### config.mk
export PLATFORM = asap7
export DESIGN_NAME = rectfill_queue
export DESIGN_NICKNAME = d
export VERILOG_FILES = /design/src/rtl/rectfill_pkg.sv /design/src/rtl/rectfill_queue_cmd_fifo.sv /design/src/rtl/rectfill_queue.sv
export SDC_FILE = /design/constraint.sdc
export NUM_CORES = 1
export LEC_CHECK = 0
export ABC_AREA = 0
export BUFFER_PORTS_ARGS = -buffer_cell BUFx2_ASAP7_75t_R
export CAP_MARGIN = 20
export CORE_MARGIN = 2
export CORE_UTILIZATION = 66
export CORNER = BC
export DETAILED_ROUTE_END_ITERATION = 8
export PLACE_DENSITY = 0.87
export SLEW_MARGIN = 30
export SYNTH_ARGS = -nofsm -noshare
export SYNTH_HDL_FRONTEND = slang
export SYNTH_SLANG_ARGS = --single-unit
### constraint.sdc
# times in ps, capacitances in fF
create_clock -name clkSYS -period 660 [get_ports clkSYS]
set_input_delay 66 -clock clkSYS [delete_from_list [all_inputs] [get_ports clkSYS]]
set_output_delay 66 -clock clkSYS [all_outputs]
set_load 2 [all_outputs]
### src/rtl/rectfill_pkg.sv
// Shared types for the queued rectangle-fill engine.
// Optional feature macro: RECTFILL_CHECKER_EN (adds a second checker colour per command).
package rectfill_pkg;

  localparam int unsigned RF_XW = 10;
  localparam int unsigned RF_YW = 10;
  localparam int unsigned RF_DN = 16;

  // Field widths follow the package widths; the top's XW/YW/DN default to these.
  typedef struct packed {
    logic [RF_XW-1:0] x;
    logic [RF_YW-1:0] y;
    logic [RF_XW-1:0] w;
    logic [RF_YW-1:0] h;
    logic [RF_DN-1:0] colour;
`ifdef RECTFILL_CHECKER_EN
    logic [RF_DN-1:0] colour2;
`endif
  } rect_cmd_t;

  typedef enum logic [1:0] {
    IDLE,
    LOAD,
    FILL,
    DONE
  } fill_state_t;

endpackage

### src/rtl/rectfill_queue_cmd_fifo.sv
// Generic synchronous FIFO (registered storage, full/empty flags).
module cmd_fifo #(
  parameter type         T     = logic,
  parameter int unsigned DEPTH = 4
) (
  input  logic clkSYS,
  input  logic reset,
  input  logic wr_en,
  input  T     wr_data,
  input  logic rd_en,
  output T     rd_data,
  output logic full,
  output logic empty
);

  localparam int unsigned PW = $clog2(DEPTH);

  T               mem [DEPTH];
  logic [PW-1:0]  wr_ptr;
  logic [PW-1:0]  rd_ptr;
  logic [PW:0]    count;
  logic           do_push;
  logic           do_pop;

  assign full    = (count == (PW+1)'(DEPTH));
  assign empty   = (count == '0);
  assign do_pop  = rd_en & ~empty;
  assign do_push = wr_en & (~full | do_pop);
  assign rd_data = mem[rd_ptr];

  // Storage write; contents need no reset since count gates visibility.
  always_ff @(posedge clkSYS) begin
    if (do_push) mem[wr_ptr] <= wr_data;
  end

  // Pointer and occupancy tracking.
  always_ff @(posedge clkSYS) begin
    if (reset) begin
      wr_ptr <= '0;
      rd_ptr <= '0;
      count  <= '0;
    end else begin
      if (do_push) wr_ptr <= wr_ptr + PW'(1);
      if (do_pop)  rd_ptr <= rd_ptr + PW'(1);
      case ({do_push, do_pop})
        2'b10:   count <= count + (PW+1)'(1);
        2'b01:   count <= count - (PW+1)'(1);
        default: count <= count;
      endcase
    end
  end

endmodule

### src/rtl/rectfill_queue.sv
// Queued rectangle-fill engine: buffers fill commands and writes each pixel
// through one write-only arbiter port. Optional macro: RECTFILL_CHECKER_EN.
module rectfill_queue
  import rectfill_pkg::*;
#(
  parameter int unsigned   AN    = 24,
  parameter int unsigned   DN    = RF_DN,
  parameter logic [AN-1:0] BASE  = 24'hfa0000,
  parameter int unsigned   LS    = 800,
  parameter int unsigned   XW    = RF_XW,
  parameter int unsigned   YW    = RF_YW,
  parameter int unsigned   DEPTH = 4
) (
  input  logic          clkSYS,
  input  logic          reset,
  input  logic          cmd_valid,
  output logic          cmd_ready,
  input  logic [XW-1:0] cmd_x,
  input  logic [YW-1:0] cmd_y,
  input  logic [XW-1:0] cmd_w,
  input  logic [YW-1:0] cmd_h,
  input  logic [DN-1:0] cmd_colour,
`ifdef RECTFILL_CHECKER_EN
  input  logic [DN-1:0] cmd_colour2,
`endif
  output logic [AN-1:0] req_addr,
  output logic [DN-1:0] req_data,
  output logic          req,
  output logic          req_wr,
  input  logic          req_ack,
  output logic          busy,
  output logic          done
);

  localparam logic [AN-1:0] LS_A = AN'(LS);

  fill_state_t   state;
  fill_state_t   state_nxt;
  rect_cmd_t     push_data;
  rect_cmd_t     head;
  logic          fifo_full;
  logic          fifo_empty;
  logic          pop;
  logic [AN-1:0] addr;
  logic [AN-1:0] row;
  logic [AN-1:0] row_calc;
  logic [XW-1:0] cols;
  logic [XW-1:0] w_reg;
  logic [YW-1:0] lines;
  logic [DN-1:0] colour;
  logic          last_col;
  logic          last_line;
`ifdef RECTFILL_CHECKER_EN
  logic [DN-1:0] colour2;
  logic          col_odd;
  logic          line_odd;
`endif

  // Pack the offered command into a FIFO record.
  always_comb begin
    push_data        = '0;
    push_data.x      = cmd_x;
    push_data.y      = cmd_y;
    push_data.w      = cmd_w;
    push_data.h      = cmd_h;
    push_data.colour = cmd_colour;
`ifdef RECTFILL_CHECKER_EN
    push_data.colour2 = cmd_colour2;
`endif
  end

  cmd_fifo #(
    .T     (rect_cmd_t),
    .DEPTH (DEPTH)
  ) u_fifo (
    .clkSYS  (clkSYS),
    .reset   (reset),
    .wr_en   (cmd_valid & cmd_ready),
    .wr_data (push_data),
    .rd_en   (pop),
    .rd_data (head),
    .full    (fifo_full),
    .empty   (fifo_empty)
  );

  assign cmd_ready = ~fifo_full;
  assign row_calc  = BASE + AN'(head.y) * LS_A + AN'(head.x);
  assign last_col  = (cols == XW'(1));
  assign last_line = (lines == YW'(1));
  assign req       = (state == FILL);
  assign req_wr    = 1'b1;
  assign req_addr  = addr;
  assign busy      = (state != IDLE) | ~fifo_empty;

`ifdef RECTFILL_CHECKER_EN
  assign req_data = (col_odd ^ line_odd) ? colour2 : colour;
`else
  assign req_data = colour;
`endif

  // State register.
  always_ff @(posedge clkSYS) begin
    if (reset) state <= IDLE;
    else       state <= state_nxt;
  end

  // Next-state, FIFO pop and retire pulse.
  always_comb begin
    state_nxt = state;
    pop       = 1'b0;
    done      = 1'b0;
    unique case (state)
      IDLE: if (!fifo_empty) state_nxt = LOAD;
      LOAD: begin
        pop       = 1'b1;
        state_nxt = (head.w == '0 || head.h == '0) ? DONE : FILL;
      end
      FILL: if (req_ack && last_col && last_line) state_nxt = DONE;
      DONE: begin
        done      = 1'b1;
        state_nxt = fifo_empty ? IDLE : LOAD;
      end
      default: state_nxt = IDLE;
    endcase
  end

  // Address/count datapath: one multiply at load, then incremental line steps.
  always_ff @(posedge clkSYS) begin
    if (reset) begin
      addr   <= '0;
      row    <= '0;
      cols   <= '0;
      w_reg  <= '0;
      lines  <= '0;
      colour <= '0;
`ifdef RECTFILL_CHECKER_EN
      colour2  <= '0;
      col_odd  <= 1'b0;
      line_odd <= 1'b0;
`endif
    end else begin
      if (state == LOAD) begin
        addr   <= row_calc;
        row    <= row_calc;
        cols   <= head.w;
        w_reg  <= head.w;
        lines  <= head.h;
        colour <= head.colour;
`ifdef RECTFILL_CHECKER_EN
        colour2  <= head.colour2;
        col_odd  <= 1'b0;
        line_odd <= 1'b0;
`endif
      end else if (state == FILL && req_ack) begin
        if (last_col) begin
          if (!last_line) begin
            lines <= lines - YW'(1);
            row   <= row + LS_A;
            addr  <= row + LS_A;
            cols  <= w_reg;
`ifdef RECTFILL_CHECKER_EN
            col_odd  <= 1'b0;
            line_odd <= ~line_odd;
`endif
          end
        end else begin
          addr <= addr + AN'(1);
          cols <= cols - XW'(1);
`ifdef RECTFILL_CHECKER_EN
          col_odd <= ~col_odd;
`endif
        end
      end
    end
  end

endmodule

Word level (Yosys, flattened, before mapping)
Memory sizes are Yosys's and may differ from the RTL's. A register that Yosys moved wholly into a read port is not among the register bits.
Cells that the tools add are included.

cells by class
  muxes and demuxes = 27
  reductions and logical operators = 15
  equality and inequality tests = 12
  div/mod/pow operators = 0
  shift operators = 0
  bitwise gates (word level) = 7
  add/sub/neg operators = 10
  order comparisons = 0
  $mul = 1

operators by type and width
  cell                    count
  $mux 24                 7
  $mux 10                 8
  $add 24x1->24 const B   1
  $add 24x10->24 const B  1
  $add 22x11->23          1
  $add 20x21->22 const A  1
  $eq 10x1->1 const B     2
  $logic_not 10->1        2
  $sub 10x1->10 const B   2
  $mul 10x5->15 const B   1
  $mux 2                  4
  $pmux 2 s4              1
  $reduce_bool 2->1       4
  $eq 2x2->1 const B      3
  $mux 1                  6
  $pmux 3 s2              1
  $add 2x1->2 const B     2
  $eq 2x1->1 const B      2
  $ne 2x1->1 const B      2
  $reduce_and 2->1        2
  $add 3x1->3 const B     1
  $and 1x1->1             3
  $eq 3x3->1 const B      1
  $logic_and 1x1->1       3
  9 further kinds         11

word-level totals
  latch bits = 0
  register bits = 103
  memory bits (writable) = 224
  memory bits (read-only) = 0
  logic and storage cells = 83
  memories kept = 1
  bits of input ports = 60
  output and inout port bits = 45

memory list
  memory      words  width  rd ports  clocked after Yosys merged registers in  write ports  RTL line                       RTL
  u_fifo.mem  4      56     1         1                                        1            rectfill_queue_cmd_fifo.sv:18  T mem [DEPTH];

Longest topological paths before layout
Gate-level depths: netlist (run 1).

  word-level depth = 7
  mapped depth = 18
  gate-level depth less buffers = 16

Modules after synthesis
Synthesis (run 1) repeated with hierarchy kept, for this count alone.

second synthesis, totals
  cell total of the unflattened synthesis = 2213
  area total of the unflattened synthesis = 270.167 um^2

modules (own cells, without submodules)
  module          instances  cells each  seq. area each (um^2)  area each (um^2)
  cmd_fifo        1          1305        67.943                 160.467
  rectfill_queue  1          908         27.994                 109.700

Worst setup path after synthesis (run 1)
No wires, ideal clock.

  path type = register to register
  start point = reg with a tool-made name
  end point = reg row[19]
  buffers on the path = 3
  cell stages (with the launch flop) = 19
  setup slack = 203.2 ps
  library setup time = 13.0 ps
  clock period less this slack = 456.8 ps
  required time = 647.0 ps
  arrival = 443.8 ps
  cells stage by stage = DFFHQNx1 -> BUFx6f -> INVx1 -> BUFx6f -> BUFx4f -> AO211x2 -> NAND2x2 -> XOR2x2 -> XNOR2x2 -> FAx1 -> FAx1 -> INVx1 -> OR4x1 -> OR4x1 -> AO211x2 -> OA21x2 -> OAI21x1 -> OA211x2 -> AOI211x1

RTL lines
  item                  RTL line               RTL
  end signal, assigned  rectfill_queue.sv:144  row <= row_calc;
  end signal, assigned  rectfill_queue.sv:158  row <= row + LS_A;
  end, declared         rectfill_queue.sv:45   logic [AN-1:0] row;

==> results.py, run 1 <==
metrics = {
    "final_layout": {
        "antenna_cells": 0,
        "multi_input_area_um2": 141,
        "area_growth_pct": 5.57,
        "nets": 2081,
        "ff_latch_area_um2": 96.0,
        "top_register": "u_fifo.mem",
        "fillers": 1866,
        "layout-drive-gt1-share": 0.293,
        "largest_reg_flops": 224,
    },
    "sta": {
        "worst_hold_slack_ps": 8.30,
        "min_period_ps": 557,
        "fin_crit_sh": 0.844,
        "rsz0062_at_grt": "no",
        "worst_pin_slew_ps": 227,
        "hold_viol_final": 0,
        "fin_setup_tns_ps": 0,
        "finalMaxSlewViolations": 0,
        "max_freq_mhz": 1800,
        "skew_ps": 5.41,
        "setup-violations-final": 0,
        "relSlewSlack": 0.290,
        "fin_ws_ps": 103,
    },
    "clock_tree": {
        "cts-buffers-inserted": 39,
        "clock_latency_ps": 74,
        "ctsRootBufferMaster": "BUFx4",
        "cts_resized": 0,
        "cts_tree": "built",
        "postCtsHoldBufs": 0,
        "cts_setup_buffers": 0,
        "cts_buffer_depth": 3,
        "cts_max_level": 2,
        "cts_sinks": 329,
        "cts.clk_slew.worst_paths_ps": 12,
    },
    "placement": {
        "pre_cts_slack_ps": 142,
        "dp_hpwl_mm": 3.40,
        "port_buffers": 103,
        "place.gp.congestion": 0.586,
    },
    "route": {
        "firstDrtPassIters": 4,
        "wl_per_cell_um": 2.27,
        "wl_mm": 4.96,
        "dr_wl_m4_um": 591,
        "ant_nets": 0,
        "num_vias": 17492,
        "drt-m2-wl_mm": 1.79,
        "top_layer_used": "M5",
        "m3_length_mm": 2.45,
        "drc": 0,
        "via_per_inst": 8.01,
        "drt_iter0_drc": 517,
    },
    "logic_synthesis": {
        "synth-main-ff-cell": "DFFHQNx1",
        "mappedNetlistArea_um2": 253,
        "synth_area_per_cell_um2": 0.127,
        "syn_nets": 2051,
        "syn_inst": 1988,
        "ys_types": 45,
        "yosys_warnings": 1,
        "async_flop_share": 0,
        "seq_area_frac_synth": 0.379,
        "ys_ff_latch": 329,
    },
    "status": {
        "run_status": "finished, final reports clean",
    },
    "critical_path": {
        "startpoint_type": "register",
        "max_stage_delay_ps": 68,
        "worstPathArrival_ps": 623,
        "crit_fanout": 92,
        "cp.required_ps": 726,
        "critPathCaptureType": "register",
        "cp_cell_sequence": "BUFx6f > AO211x2 > AND2x2 > XNOR2x2 > AND3x1 > FAx1 > FAx1 > INVx1 > OR4x1 > OR4x1 > AO211x2 > OA21x2 > OAI21x1 > OA211x2 > AOI211x1",
        "crit_path_top_delay_cell": "DFFHQNx2",
        "critPathKind": "reg -> reg",
    },
    "flow_run": {
        "max_cap_violations": 0,
    },
    "global_route": {
        "grt_max_degree": 93,
        "grt_use_total": 0.104,
        "grt_pass1_vias": 15931,
        "grt-ovfl-total": 0,
        "grt_pass1_wl_mm": 7.85,
    },
    "floorplanning": {
        "die_height_um": 23.6,
        "start_util": 0.678,
        "chipWidth_um": 23.6,
        "die_area_um2": 556,
        "io_pins": 105,
        "core_um2": 374,
        "num_rows": 71,
    },
    "power": {
        "ir_drop_uv": 5290,
        "power.density_nw_per_um2": 15000,
        "p_leak_uw": 0.166,
    },
    "worst_hold_path": {
        "hold_class": "in -> reg",
    },
}
worst paths after layout:
| path | from | to | slack, ps | cells past startpoint |
|---|---|---|---|---|
| setup / recovery | register | row[19]$_SDFFE_PP0P_ | 103 | 15 |
| hold / removal | cmd_h[0] | u_fifo.mem[0][16]$_DFFE_PP_ | 8 | 2 |
| setup reg to reg | register | row[19]$_SDFFE_PP0P_ | 103 | 15 |
| hold reg to reg | w_reg[3]$_SDFFE_PP0P_ | w_reg[3]$_SDFFE_PP0P_ | 40 | 1 |
metal layers:
metal	vias up	GRT usage
M6	0	0
M1	6838	-
M5	0	0.0203
M2	9467	0.239
M3	1087	0.218
M4	100	0.0267
M7	-	0
layout by cell type, fill, tap and decap left out, drive strengths merged, types with 15 or more instances in the layout:
master / instances
AOI211: 30
INV: 168
OA211: 137
AND3: 41
NOR2: 269
OR2: 38
AO21: 311
BUF: 184
DFFHQN: 329
XOR2: 18
NAND2: 115
OAI21: 36
XNOR2: 55
AOI21: 15
OR3: 64
OA21: 66
AND2: 60
cell usage after synthesis, types with 2 or more instances:
library cell,n,area (um2)
AOI221x1,9,1.84
NOR3x1,2,0.321
BUFx3,5,0.437
OR3x2,2,0.204
OA211x2,137,16.0
AOI22x1,3,0.437
OR2x2,38,3.32
AO32x1,11,1.28
OR3x1,62,5.42
XNOR2x1,2,0.350
XOR2x1,2,0.350
AND4x1,14,1.43
XNOR2x2,53,8.50
AO211x2,14,3.27
DFFHQNx1,329,95.9
AND2x2,60,5.25
NAND2x2,2,0.292
AOI211x1,30,5.25
OAI21x1,36,4.20
AO221x1,11,1.60
NAND3x1,2,0.321
INVx1,162,7.09
NAND2x1,113,9.89
NOR2x1,269,23.5
AND3x1,41,3.59
BUFx6f,2,0.292
AOI21x1,15,1.75
FAx1,3,0.612
INVx2,2,0.117
OR4x1,12,1.22
MAJx2,9,1.18
OR5x1,6,0.700
XOR2x2,16,2.57
BUFx2,123,8.97
OA21x2,66,6.74
AO22x1,5,0.656
AO21x1,311,27.2
BUFx4f,2,0.233
area by class of cell:
cell class / count / share of cell area
flip-flops and latches: 329 / 0.359
multi-input cells: 1361 / 0.526
repair buffers: 121 / 0.0377
clock inverters: 3 / 0.000818
clock buffers: 63 / 0.0338
well taps: 142 / 0.0155
inverters: 165 / 0.0273
tie cells: 1 / 0.000164
power breakdown:
group	leakage (uW)	total (uW)	switching [uW]	internal [uW]
clock	0.00762	603	268	335
sequential	0.0515	1500	244	1250
combinational	0.107	1920	899	1020
total	0.166	4020	1410	2610
cell families after synthesis:
logic type,synth area share
buffers and inverters,0.0679
DFF,0.379
adders and majority gates,0.00708
AOI/OAI and AO/OA,0.280
xor gates and xnor gates,0.0465
and+or+nand+nor,0.220
other,0.000173
per-stage QoR:
stage | instances | util | power (uW) | cell area, um2
after CTS | 2185 | 0.716 | 4010 | 267
after detailed placement | 2119 | 0.691 | 3420 | 258
final | 2185 | 0.716 | 4020 | 267
after global placement | 2115 | 0.687 | 3390 | 257
after global routing | 2185 | 0.716 | 4140 | 267
after floorplan | 1988 | - | 3210 | 253
worst max-delay path, delay by kind of cell (launching register included):
family	cells	cell delay (ps)
buffers and inverters	2	45
adders and majority gates	2	63
AOI/OAI and AO/OA	6	157
and+or+nand+nor	4	115
DFF	1	68
xor gates and xnor gates	1	29
(Power assumes the default switching activity.)
==> inputs of run 2 (changes only) <==
Settings changed: ABC_AREA 0 to 1, CORE_UTILIZATION 66 to 56, PLACE_DENSITY 0.87 to 0.79.
Clock period 660 ps to 470 ps, I/O delays scaled along.
==> results.py, run 2 <==
metrics = {
    "power": {
        "power_uw": 5820,
        "power.density_nw_per_um2": 20900,
        "p_leak_uw": 0.174,
        "ir_drop_uv": 10200,
    },
    "placement": {
        "place.gp.congestion": 0.567,
        "dp_hpwl_mm": 3.44,
        "port_buffers": 103,
    },
    "floorplanning": {
        "core_um2": 448,
        "start_util": 0.571,
        "num_rows": 78,
        "chipWidth_um": 25.4,
        "die_height_um": 25.4,
        "io_pins": 105,
        "die_area_um2": 644,
    },
    "logic_synthesis": {
        "synth_area_per_cell_um2": 0.125,
        "yosys.cell_count.top_type": "AO21x1",
        "synth_top_area_share": 0.375,
        "synth_commonest_cells": "AO21x1 (354), DFFHQNx1 (329), NOR2x1 (251)",
        "ys_types": 43,
        "synth_top_area_cell": "DFFHQNx1",
        "yosys_warnings": 1,
        "syn_inst": 2048,
        "syn_nets": 2111,
        "ys_ff_latch": 329,
        "synth_area_leaders": "DFFHQNx1 (37%), AO21x1 (12%), NOR2x1 (8.6%), OA21x2 (8.5%), NAND2x1 (6.6%)",
        "synth-main-ff-cell": "DFFHQNx1",
        "async_flop_share": 0,
        "mappedNetlistArea_um2": 256,
        "seq_area_frac_synth": 0.375,
    },
    "final_layout": {
        "top_register": "u_fifo.mem",
        "ff_latch_area_um2": 96.0,
        "area_growth_pct": 8.85,
        "multi_input_area_um2": 144,
        "fillers": 2261,
        "antenna_cells": 0,
        "largest_reg_flops": 224,
        "nets": 2231,
        "final_cell_mix": "AO21x1 (354), DFFHQNx1 (328), NOR2x1 (249), OA21x2 (213), NAND2x1 (192)",
        "layout-drive-gt1-share": 0.285,
        "final_common_cell": "AO21x1",
    },
    "critical_path": {
        "worst-r2r-setup-slack_ps": 14,
        "r2r-end": "row[20]$_SDFFE_PP0P_",
        "worstPathArrival_ps": 511,
        "cp.required_ps": 525,
        "max_stage_delay_ps": 53,
        "cp_cell_sequence": "INVx5 > NOR2x2 > NOR2x2 > NOR2x2 > NAND2x1 > XOR2x2 > XOR2x2 > FAx1 > FAx1 > INVx1 > NOR3x2 > NAND2x2 > AOI21x1 > NAND2x2 > NOR2x2 > AND2x4 > OAI21x1 > NAND2x2 > AOI21x1",
        "path_common_cell": "NOR2x2",
        "ff2ff_path_depth": 19,
        "crit_fanout": 13,
        "startpoint_type": "register",
        "critPathKind": "reg -> reg",
        "critPathCaptureType": "register",
        "crit_path_top_delay_cell": "DFFHQNx2",
    },
    "sta": {
        "worst_hold_slack_ps": 1.46,
        "max_freq_mhz": 2190,
        "skew_ps": 10.1,
        "fin_crit_sh": 0.971,
        "worst_pin_slew_ps": 182,
        "setup-violations-final": 0,
        "relSlewSlack": 0.430,
        "finalMaxSlewViolations": 0,
        "min_period_ps": 456,
        "hold_viol_final": 0,
    },
    "flow_run": {
        "max_cap_violations": 0,
    },
    "clock_tree": {
        "clock_latency_ps": 73,
        "cts_tree": "built",
        "cts_buffer_depth": 3,
        "ctsRootBufferMaster": "BUFx8",
        "cts-buffers-inserted": 18,
        "cts_sinks": 329,
        "cts_max_level": 1,
        "cts.clk_slew.worst_paths_ps": 19,
    },
    "worst_hold_path": {
        "worstHoldPathCells": 3,
        "holdCritStartpoint": "cmd_colour[7]",
        "hold_class": "in -> reg",
        "min_to": "u_fifo.mem[3][7]$_DFFE_PP_",
    },
    "status": {
        "run_status": "finished, final reports clean",
    },
    "route": {
        "drt_iter0_drc": 365,
        "firstDrtPassIters": 4,
        "via_per_inst": 7.69,
        "wl_per_cell_um": 2.21,
        "drt-m2-wl_mm": 2.04,
        "top_layer_used": "M6",
        "m3_length_mm": 2.51,
        "dr_wl_m4_um": 499,
        "drc": 0,
        "wl_mm": 5.17,
        "ant_nets": 0,
        "num_vias": 17950,
    },
    "global_route": {
        "grt_pass1_vias": 16321,
        "grt-ovfl-total": 0,
        "grt_pass1_wl_mm": 8.17,
        "grt_use_total": 0.0929,
        "grt_max_degree": 104,
    },
}
run 2: worst max-delay path by stage:
stage	from	endpoint
final	register	row[20]$_SDFFE_PP0P_
after global routing	register	req_addr[19]$_SDFFE_PP0P_
after CTS	register	row[20]$_SDFFE_PP0P_
after detailed placement	register	req_addr[23]$_SDFFE_PP0P_
after global placement	register	req_addr[23]$_SDFFE_PP0P_
after floorplan	register	req_addr[19]$_SDFFE_PP0P_
run 2: worst max-delay path, delay by kind of cell (launching register included):
kind                       cells  cell delay [ps]
and+or+nand+nor               10              158
DFF                            1               53
adders and majority gates      2               74
AOI/OAI and AO/OA              3               49
buffers and inverters          2               38
xor gates and xnor gates       2               57
run 2: cells by family (layout without fill, tap and decap cells):
logic type / Yosys count / in the layout / synth area share
compound gates: 790 / 790 / 0.317
xor+xnor: 32 / 32 / 0.0201
fa+ha+maj: 4 / 4 / 0.00290
buf+inv: 267 / 397 / 0.0625
flops: 329 / 329 / 0.375
other cells: 1 / 1 / 0.000171
simple gates: 625 / 626 / 0.222
run 2: power breakdown:
group / internal, uW / switching, uW / total [uW]
Sequential: 1660 / 275 / 1940
Combinational: 1440 / 1600 / 3040
Clock: 444 / 391 / 835
run 2: timing repair:
action	in CTS	in global routing
resized for setup	0	7
cloned	0	2
setup buffers	3	22
pin swaps	2	8
endpoints found under the setup margin	10	12
hold endpoints to repair	215	8
hold buffers	56	5
run 2: area by class of cell:
type,instances,share of cell area
Sequential cell,329,0.344
Timing Repair Buffer,227,0.0680
Multi-Input combinational cell,1452,0.518
Tap cell,156,0.0163
Inverter,139,0.0222
Clock buffer,27,0.0259
Clock inverter,4,0.00466
Tie cell,1,0.000157
run 2: stage by stage:
step / setup TNS (ps) / setup WS (ps) / cells / util / instance area, um2
3_5_place_dp: -40.3 / -4.51 / 2212 / 0.584 / 262
3_3_place_gp: 0 / 3.18 / 2212 / 0.584 / 262
2_1_floorplan: 0 / 12.8 / 2048 / - / 256
4_1_cts: 0 / 4.98 / 2302 / 0.613 / 275
6_report: 0 / 13.9 / 2335 / 0.622 / 279
5_1_grt: -8.08 / -1.70 / 2335 / 0.622 / 279
run 2: routing by layer:
metal | vias up | track usage
M6 | 0 | 0
M7 | - | 0
M2 | 9829 | 0.230
M4 | 89 | 0.0168
M5 | 2 | 0.0139
M1 | 7105 | -
M3 | 925 | 0.189
